## config.mk

```make
export PLATFORM = asap7
export DESIGN_NAME = nibble_serial_adder_flat
export DESIGN_NICKNAME = d
export VERILOG_FILES = /design/src/rtl/nibble_serial_adder_if.sv /design/src/rtl/nibble_serial_adder.sv /design/src/flat_wrapper.sv
export SDC_FILE = /design/constraint.sdc
export NUM_CORES = 1
export LEC_CHECK = 0
export BUFFER_PORTS_ARGS = -buffer_cell BUFx2_ASAP7_75t_R
export CORE_ASPECT_RATIO = 1.5
export CORE_MARGIN = 1
export CORE_UTILIZATION = 52
export CORNER = TC
export DETAILED_ROUTE_END_ITERATION = 10
export GPL_TIMING_DRIVEN = 0
export PLACE_DENSITY = 0.78
export SLEW_MARGIN = 10
export SYNTH_ARGS = -nofsm -noshare
export SYNTH_HDL_FRONTEND = slang
export SYNTH_SLANG_ARGS = --single-unit
```

## constraint.sdc

```tcl
# times in ps, capacitances in fF
create_clock -name clk -period 480 [get_ports clk]
set_clock_uncertainty 10 [all_clocks]
set_input_delay 96 -clock clk [delete_from_list [all_inputs] [get_ports clk]]
set_output_delay 96 -clock clk [all_outputs]
set_load 1 [all_outputs]
```

## src/rtl/nibble_serial_adder_if.sv

```systemverilog
// Operand/result bus for nibble_serial_adder.
// Both channels use valid/ready: a transfer happens on a rising clk edge where
// valid and ready are both high; the source holds its payload while valid is high and ready is low.
interface nibble_serial_adder_if #(
    parameter int WIDTH = 16
);
    logic             in_valid;
    logic             in_ready;
    logic [WIDTH-1:0] A;
    logic [WIDTH-1:0] B;
    logic             Cin;
    logic             out_valid;
    logic             out_ready;
    logic [WIDTH-1:0] Sum;
    logic             Cout;
    logic             Ovf;

    modport master (
        output in_valid, A, B, Cin, out_ready,
        input  in_ready, out_valid, Sum, Cout, Ovf
    );

    modport slave (
        input  in_valid, A, B, Cin, out_ready,
        output in_ready, out_valid, Sum, Cout, Ovf
    );
endinterface

```

## src/rtl/nibble_serial_adder.sv

```systemverilog
// Multi-cycle WIDTH-bit adder: one 4-bit add step per clock, LSB nibble first,
// with the carry chained through a register between steps.
module nibble_serial_adder #(
    parameter int WIDTH  = 16,
    parameter int NIBBLE = 4
) (
    input  logic                 clk,
    input  logic                 rst,
    nibble_serial_adder_if.slave bus,
    output logic [1:0]           dbg_state
);

    localparam int N  = WIDTH / NIBBLE;
    localparam int CW = (N > 1) ? $clog2(N) : 1;

    typedef logic [CW-1:0] step_t;
    localparam step_t LAST_STEP = step_t'(N - 1);

    typedef enum logic [1:0] {
        S_IDLE = 2'd0,
        S_ADD  = 2'd1,
        S_DONE = 2'd2
    } state_t;

    generate
        if (NIBBLE != 4 || WIDTH < NIBBLE || (WIDTH % NIBBLE) != 0) begin : g_bad_params
            $error("nibble_serial_adder: WIDTH must be a positive multiple of NIBBLE, and NIBBLE must be 4");
        end
    endgenerate

    state_t             state_q, state_d;
    logic [WIDTH-1:0]   op_a_q, op_a_d;
    logic [WIDTH-1:0]   op_b_q, op_b_d;
    logic               carry_q, carry_d;
    step_t              step_q, step_d;
    logic [WIDTH-1:0]   psum_q, psum_d;
    logic [WIDTH-1:0]   sum_q, sum_d;
    logic               cout_q, cout_d;
    logic               ovf_q, ovf_d;

    logic [NIBBLE-1:0]  nib_a;
    logic [NIBBLE-1:0]  nib_b;
    logic [NIBBLE:0]    nib_sum;
    logic [WIDTH-1:0]   psum_step;

    // The single 4-bit add step, applied to whichever nibble the counter selects.
    always_comb begin
        nib_a     = op_a_q[int'(step_q)*NIBBLE +: NIBBLE];
        nib_b     = op_b_q[int'(step_q)*NIBBLE +: NIBBLE];
        nib_sum   = {1'b0, nib_a} + {1'b0, nib_b} + {{NIBBLE{1'b0}}, carry_q};
        psum_step = psum_q;
        psum_step[int'(step_q)*NIBBLE +: NIBBLE] = nib_sum[NIBBLE-1:0];
    end

    always_ff @(posedge clk or posedge rst) begin
        if (rst) begin
            state_q <= S_IDLE;
            op_a_q  <= '0;
            op_b_q  <= '0;
            carry_q <= 1'b0;
            step_q  <= '0;
            psum_q  <= '0;
            sum_q   <= '0;
            cout_q  <= 1'b0;
            ovf_q   <= 1'b0;
        end else begin
            state_q <= state_d;
            op_a_q  <= op_a_d;
            op_b_q  <= op_b_d;
            carry_q <= carry_d;
            step_q  <= step_d;
            psum_q  <= psum_d;
            sum_q   <= sum_d;
            cout_q  <= cout_d;
            ovf_q   <= ovf_d;
        end
    end

    always_comb begin
        state_d = state_q;
        unique case (state_q)
            S_IDLE:  if (bus.in_valid)         state_d = S_ADD;
            S_ADD:   if (step_q == LAST_STEP)  state_d = S_DONE;
            S_DONE:  if (bus.out_ready)        state_d = S_IDLE;
            default:                           state_d = S_IDLE;
        endcase
    end

    always_comb begin
        op_a_d  = op_a_q;
        op_b_d  = op_b_q;
        carry_d = carry_q;
        step_d  = step_q;
        psum_d  = psum_q;
        sum_d   = sum_q;
        cout_d  = cout_q;
        ovf_d   = ovf_q;
        if (state_q == S_IDLE && bus.in_valid) begin
            op_a_d  = bus.A;
            op_b_d  = bus.B;
            carry_d = bus.Cin;
            step_d  = '0;
            psum_d  = '0;
        end else if (state_q == S_ADD) begin
            psum_d  = psum_step;
            carry_d = nib_sum[NIBBLE];
            // The counter parks on the last step instead of wrapping.
            if (step_q == LAST_STEP) begin
                sum_d  = psum_step;
                cout_d = nib_sum[NIBBLE];
                ovf_d  = (op_a_q[WIDTH-1] == op_b_q[WIDTH-1]) &&
                         (psum_step[WIDTH-1] != op_a_q[WIDTH-1]);
            end else begin
                step_d = step_q + step_t'(1);
            end
        end
    end

    always_comb begin
        bus.in_ready  = (state_q == S_IDLE) && !rst;
        bus.out_valid = (state_q == S_DONE);
        bus.Sum       = sum_q;
        bus.Cout      = cout_q;
        bus.Ovf       = ovf_q;
        dbg_state     = state_q;
    end

endmodule

```

## src/flat_wrapper.sv

```systemverilog
// flat-port wrapper written by rule: the top's interface ports become plain ports
module nibble_serial_adder_flat 
#(
    parameter int WIDTH  = 16,
    parameter int NIBBLE = 4
)
  (clk, rst, dbg_state, bus_in_valid, bus_A, bus_B, bus_Cin, bus_out_ready, bus_in_ready, bus_out_valid, bus_Sum, bus_Cout, bus_Ovf);
  nibble_serial_adder_if #(.WIDTH(WIDTH)) bus_i ();
  input  logic clk;
  input  logic rst;
  output logic [1:0] dbg_state;
  input wire logic [$bits(bus_i.in_valid)-1:0] bus_in_valid;
  input wire logic [$bits(bus_i.A)-1:0] bus_A;
  input wire logic [$bits(bus_i.B)-1:0] bus_B;
  input wire logic [$bits(bus_i.Cin)-1:0] bus_Cin;
  input wire logic [$bits(bus_i.out_ready)-1:0] bus_out_ready;
  output wire logic [$bits(bus_i.in_ready)-1:0] bus_in_ready;
  output wire logic [$bits(bus_i.out_valid)-1:0] bus_out_valid;
  output wire logic [$bits(bus_i.Sum)-1:0] bus_Sum;
  output wire logic [$bits(bus_i.Cout)-1:0] bus_Cout;
  output wire logic [$bits(bus_i.Ovf)-1:0] bus_Ovf;
  assign bus_i.in_valid = bus_in_valid;
  assign bus_i.A = bus_A;
  assign bus_i.B = bus_B;
  assign bus_i.Cin = bus_Cin;
  assign bus_i.out_ready = bus_out_ready;
  assign bus_in_ready = bus_i.in_ready;
  assign bus_out_valid = bus_i.out_valid;
  assign bus_Sum = bus_i.Sum;
  assign bus_Cout = bus_i.Cout;
  assign bus_Ovf = bus_i.Ovf;
  nibble_serial_adder #(.WIDTH(WIDTH), .NIBBLE(NIBBLE)) u_core (.clk(clk), .rst(rst), .bus(bus_i), .dbg_state(dbg_state));
endmodule
```

==> results of run 1 <==
[critical path: stages (launching register included)]
cell and delay [ps]:
DFFASRHQNx1 61, BUFx6f 23, BUFx12f 20, BUFx3 19
OR2x2 19, OAI21x1 10, AO21x1 26, FAx1 39
MAJx2 35, OAI21x1 14, FAx1 54, BUFx3 26
AO21x2 29, OR3x1 30, AND3x1 18, AOI21x1 12
[worst max path at each step]
stage,start,end,slack [ps],cells after the start
finish,u_core.step_q[0],u_core.bus.Ovf,15,15
global route,u_core.step_q[0],u_core.bus.Ovf,3,15
global placement,u_core.step_q[1],u_core.bus.Ovf,-123,12
detailed placement,u_core.step_q[1],u_core.bus.Ovf,-117,12
floorplan,u_core.step_q[1],u_core.bus.Ovf,-45,12
CTS,u_core.step_q[0],u_core.bus.Ovf,1,14
[per-stage QoR]
stage	setup TNS (ps)	instances	utilization, %
2_1_floorplan	-47.63	401	-
3_3_place_gp	-432.0	547	64.11
3_5_place_dp	-333.2	549	64.80
4_1_cts	0	569	67.06
5_1_grt	0	573	67.25
6_report	0	573	67.25
[cell type report]
class / instances / share of cell area [%]
Timing Repair Buffer: 69 / 8.860
Tie cell: 68 / 4.659
Tap cell: 88 / 4.019
Sequential cell: 68 / 40.37
Inverter: 38 / 2.718
Buffer: 19 / 3.220
Multi-Input combinational cell: 207 / 33.34
Clock buffer: 16 / 2.809
[state kept, by name, summed over array words and instances, names as in the netlist]
| signal | cells |
|---|---|
| u_core.op_a_q | 16 |
| u_core.carry_q | 1 |
| u_core.bus.Cout | 1 |
| u_core.bus.Ovf | 1 |
| u_core.dbg_state | 2 |
| u_core.psum_q | 13 |
| u_core.op_b_q | 16 |
| u_core.step_q | 2 |
| u_core.bus.Sum | 16 |
[metal layers]
| layer | vias to the layer above | routed length, um | global-route usage [%] |
|---|---|---|---|
| M1 | 1310 | - | - |
| M2 | 1834 | 292 | 16.35 |
| M3 | 172 | 528 | 19.57 |
| M4 | 44 | 73 | 2.882 |
| M5 | 0 | 43 | 3.594 |
| M6 | 0 | 0 | 0 |
| M7 | - | 0 | 0 |
[placed cells by master (no fill, tap or decap)]
cell type    count
OA211x2         10
OAI22x1          9
NOR2x1          11
AOI21x1          1
TIEHIx1         68
AO221x1          1
AND3x1           4
MAJx2            1
OR2x2           14
BUFx12f          2
AND2x2           8
INVx3            1
NAND3x1          1
OAI21x1          8
BUFx4            9
AND3x4           1
OR3x1            7
OA21x2          52
AND4x1           1
DFFASRHQNx1     68
BUFx6f           2
BUFx8            1
AND5x1           7
BUFx4f           1
NAND2x1         51
BUFx10           2
INVx1           34
BUFx3           16
XOR2x1           2
FAx1             3
INVx2            3
BUFx2           69
AO21x2           4
NOR3x1           1
BUFx16f          2
AO21x1           8
XNOR2x1          2
[timing repair]
action	CTS	global route
setup endpoints to repair	6	1
pin swaps	3	5
resized for setup	0	0
setup buffers	4	5
[power by group]
group | internal [W] | switching [W]
Sequential | 0.000282 | 0.0000467
Combinational | 0.000340 | 0.000357
Clock | 0.0000659 | 0.0000553
[kinds of logic after synthesis]
family / Yosys count
xor gates and xnor gates: 4
adders and majority gates: 4
and+or+nand+nor: 106
AOI/OAI and AO/OA: 93
DFF: 68
buffers and inverters: 58
other: 1
==> flow_summary.yaml, run 1 <==
outcome:
  status: "complete, no violations"
clock_tree:
  cts_tree: "built"
  root_buffer: "BUFx4"
  holdBufCountCts: 0
  htreeDepth: 3
  cts_made_buffers: 9
  clock_sinks: 68
  cts_buffer_depth: 2
  clkLatencyLatePin_ps: 62
  path_clk_slew_ps: 20
yosys:
  yosysTopAreaCellShare_pct: 50.86
  synthDistinctLibCells: 33
  ys_ff_latch: 68
  synth_most_common_cell: "DFFASRHQNx1"
  syn_area_per_cell_um2: 0.1517
  synth_comb_area_leader: "compound AO/OA/AOI/OAI gates"
  syn_inst: 334
  seq_area_frac_synth_pct: 50.86
  synth_warnings: 1
  ys_top_cells_by_count: "68 x DFFASRHQNx1, 52 x OA21x2, 51 x NAND2x1, 36 x INVx1, 14 x OR2x2"
  synth-async-reset-ratio_pct: 100.0
  synth_top_cell_by_area: "DFFASRHQNx1"
  synth_area_um2: 50.68
  synth_xor_area_share_pct: 1.381
  ys.flop_type: "DFFASRHQNx1"
  yosys.area_share.simple_pct: 19.25
  yosys.area_share.adder_pct: 1.467
  ys_top_cells_by_area: "DFFASRHQNx1 51%, OA21x2 10%, NAND2x1 8.8%, INVx1 3.1%, OAI22x1 2.6%"
  synth_compound_area_share_pct: 19.88
timing:
  setup_violations: 0
  whs_ps: 38.39
  hold_viol: 0
  timing.final.ws_setup_ps: 14.62
  max_freq_mhz: 2149
  finalMaxSlewViolations: 0
  rsz0062_at_grt: "false"
  period_minus_slack_ps: 465.4
  worst_slew_pin_slew_ps: 169.6
  fin_crit_sh_pct: 96.95
  slew_headroom_pct: 46.99
floorplan:
  die_w_um: 10.06
  start_util_pct: 53.38
  die_area_um2: 141.7
  row_count: 44
  die_h_um: 14.09
  ioPinCount: 59
  core_um2: 94.95
drt:
  drc_errors: 0
  vias: 3360
  via_per_inst: 5.864
  wl_per_cell_um: 1.635
  ant_nets: 0
  dr.pass1.iters: 4
  wl_um: 937
  first_iter_violations: 80
finish:
  seq_area_um2: 25.78
  insertedDiodeCount: 0
  multi_input_area_um2: 21.29
  stdcell_area_um2: 63.85
  area_delta_synth_final_pct: 25.98
  nNetsFinal: 520
  nFillCells: 509
  post_route_cells_drive_above_1_share_pct: 40.82
placed_design:
  hpwl_um: 731.7
  post_dp_cell_area_um2: 61.53
  dpl_worst_slack_ps: -117.4
  place_congestion: 0.5545
  io_buffers: 58
global_route:
  grt_pass1_vias: 3315
  grt_pass1_wl_um: 1545
  grt-ovfl-total: 0
  grt_usage_pct: 8.728
  grt_start_max_net_pins: 29
critical_path:
  cp-start-kind: "flop"
  reg2reg_slack_ps: 15
  r2r_cells: 15
  worstPathRequired_ps: 514
  worstPathMaxFanout: 17
  worstSetupEndpointType: "flop"
  rr_endpoint: "u_core.bus.Ovf"
  arrival_ps: 499
  rr_startpoint: "u_core.step_q[0]"
  worstSetupPathType: "reg -> reg"
hold_path:
  hold_class: "in -> async"
job:
  drv_cap: 0
pwr:
  p_per_area_nw_per_um2: 17970
  vdd_drop_max_mv: 6.021
  p_leak_nw: 42.67
  total_power_w: 0.001147
(Power assumes the default switching activity.)
==> inputs of run 2 (changes only) <==
--- a/config.mk
+++ b/config.mk
@@ -13,6 +13,7 @@
 export DETAILED_ROUTE_END_ITERATION = 10
 export GPL_TIMING_DRIVEN = 0
 export PLACE_DENSITY = 0.78
+export RECOVER_POWER = 25
 export SLEW_MARGIN = 10
 export SYNTH_ARGS = -nofsm -noshare
 export SYNTH_HDL_FRONTEND = slang
==> flow_summary.yaml, run 2 (synthesis results as in run 1) <==
pwr:
  p_leak_nw: 41.75
  vdd_drop_max_mv: 6.019
  p_per_area_nw_per_um2: 18090
  total_power_w: 0.001146
finish:
  layout_common_cells: "71 x BUFx2, 68 x DFFASRHQNx1, 68 x TIEHIx1, 52 x OA21x2, 51 x NAND2x1"
  post_route_cells_drive_above_1_share_pct: 40.62
  instances_no_fill: 573
  insertedDiodeCount: 0
  final_common_cell: "BUFx2"
  nNetsFinal: 520
  nFillCells: 513
  seq_area_um2: 25.78
  area_delta_synth_final_pct: 24.97
  multi_input_area_um2: 21.29
critical_path:
  slowest_stage: "DFFASRHQNx1"
  worstSetupPathType: "reg -> reg"
  arrival_ps: 500
  crit_chain: "BUFx6f -> BUFx12f -> BUFx3 -> OR2x2 -> OAI21x1 -> AO21x1 -> FAx1 -> MAJx2 -> OAI21x1 -> FAx1 -> BUFx3 -> AO21x2 -> OR3x1 -> AND3x1 -> AOI21x1"
  cp-start-kind: "flop"
  max_stage_delay_ps: 61
  worstSetupEndpointType: "flop"
  worstPathRequired_ps: 514
  worstPathMaxFanout: 17
  reg2reg_slack_ps: 14
drt:
  wl_um: 938
  dr.pass1.iters: 4
  wl_m4_um: 71
  vias: 3359
  ant_nets: 0
  via_per_inst: 5.862
  drc_errors: 0
  wl_m2_um: 294
  route.m3.wl_um: 528
  wl_per_cell_um: 1.637
  first_iter_violations: 80
placed_design:
  place_congestion: 0.5545
  io_buffers: 58
  dpl_worst_slack_ps: -117.4
  hpwl_um: 731.7
  dpl.cell_count: 549
clock_tree:
  cts_tree: "built"
  path_clk_slew_ps: 21
  clkLatencyLatePin_ps: 62
  root_buffer: "BUFx4"
  holdBufCountCts: 0
  clock_sinks: 68
  htreeDepth: 3
  cts_buffer_depth: 2
  cts_made_buffers: 9
timing:
  hold_viol: 0
  finalMaxSlewViolations: 0
  slew_headroom_pct: 46.99
  setup_violations: 0
  timing.final.ws_setup_ps: 14.42
  period_minus_slack_ps: 465.6
  max_freq_mhz: 2148
  fin_crit_sh_pct: 97.00
  rsz0062_at_grt: "false"
  worst_slew_pin_slew_ps: 169.6
  setup_tns_ps: 0
global_route:
  grt_start_max_net_pins: 29
  grt_usage_pct: 8.728
  grt_pass1_vias: 3315
  grt_pass1_wl_um: 1545
  grt-ovfl-total: 0
floorplan:
  ioPinCount: 59
  die_h_um: 14.09
  die_w_um: 10.06
  start_util_pct: 53.38
  row_count: 44
  die_area_um2: 141.7
  core_um2: 94.95
outcome:
  status: "complete, no violations"
job:
  drv_cap: 0
hold_path:
  hold_class: "in -> reg"
==> run 2: cell types whose count changed in the layout (fill, tap and decap cells not counted) <==
cell / delta
INVx1: +1
BUFx16f: -2
INVx2: -1
BUFx2: +2
==> run 2: critical path: cells and delay by family, from the launching register on <==
family | cells | cell delay, ps
AOI/OAI and AO/OA | 5 | 91
adders and majority gates | 3 | 128
and+or+nand+nor | 3 | 67
buffers and inverters | 4 | 88
DFF | 1 | 61
==> run 2: path summary, 6_finish.rpt <==
kind                            cells after the start              from                to
worst max-delay path                               15  u_core.step_q[0]    u_core.bus.Ovf
worst min-delay path                                2          bus_B[9]  u_core.op_b_q[9]
worst max register to register                     15  u_core.step_q[0]    u_core.bus.Ovf
worst min register to register                      1    u_core.bus.Ovf    u_core.bus.Ovf
max in group asynchronous                           3               rst  u_core.op_a_q[1]
min in group asynchronous                           2               rst  u_core.op_a_q[4]
==> run 2: timing repair <==
item	in CTS	in global routing
hold endpoints to repair	0	0
pin swaps	3	5
endpoints found under the setup margin	6	1
cloned	0	0
setup buffers	4	5
gates resized for setup	0	0
==> run 2: area by class of cell <==
cell class	instances	area share, %
Sequential cell	68	40.70
Multi-Input combinational cell	207	33.61
Timing Repair Buffer	69	8.149
Tie cell	68	4.696
Tap cell	88	4.052
Buffer	19	3.246
Clock buffer	16	2.831
Inverter	38	2.716
==> run 2: through the flow <==
stage / hold WS (ps) / cell area (um2) / utilization, %
CTS: 38.63 / 63.67 / 67.06
finish: 44.33 / 63.34 / 66.71
floorplan: 46.11 / 54.08 / -
detailed placement: 49.54 / 61.53 / 64.80
global route: 40.70 / 63.34 / 66.71
global placement: 48.55 / 60.87 / 64.11
==> run 2: power by group <==
group,internal [W],total [W],switching [W]
combinational,0.000338,0.000696,0.000357
clock,0.0000659,0.000121,0.0000553
sequential,0.000282,0.000329,0.0000467
==> run 2: per-layer routing <==
| metal | track usage (%) | vias up | share of wire (%) |
|---|---|---|---|
| M7 | 0 | - | 0 |
| M6 | 0 | 0 | 0 |
| M5 | 3.594 | 0 | 4.6 |
| M4 | 2.882 | 44 | 7.6 |
| M3 | 19.57 | 169 | 56 |
| M2 | 16.35 | 1836 | 31 |
| M1 | - | 1310 | - |
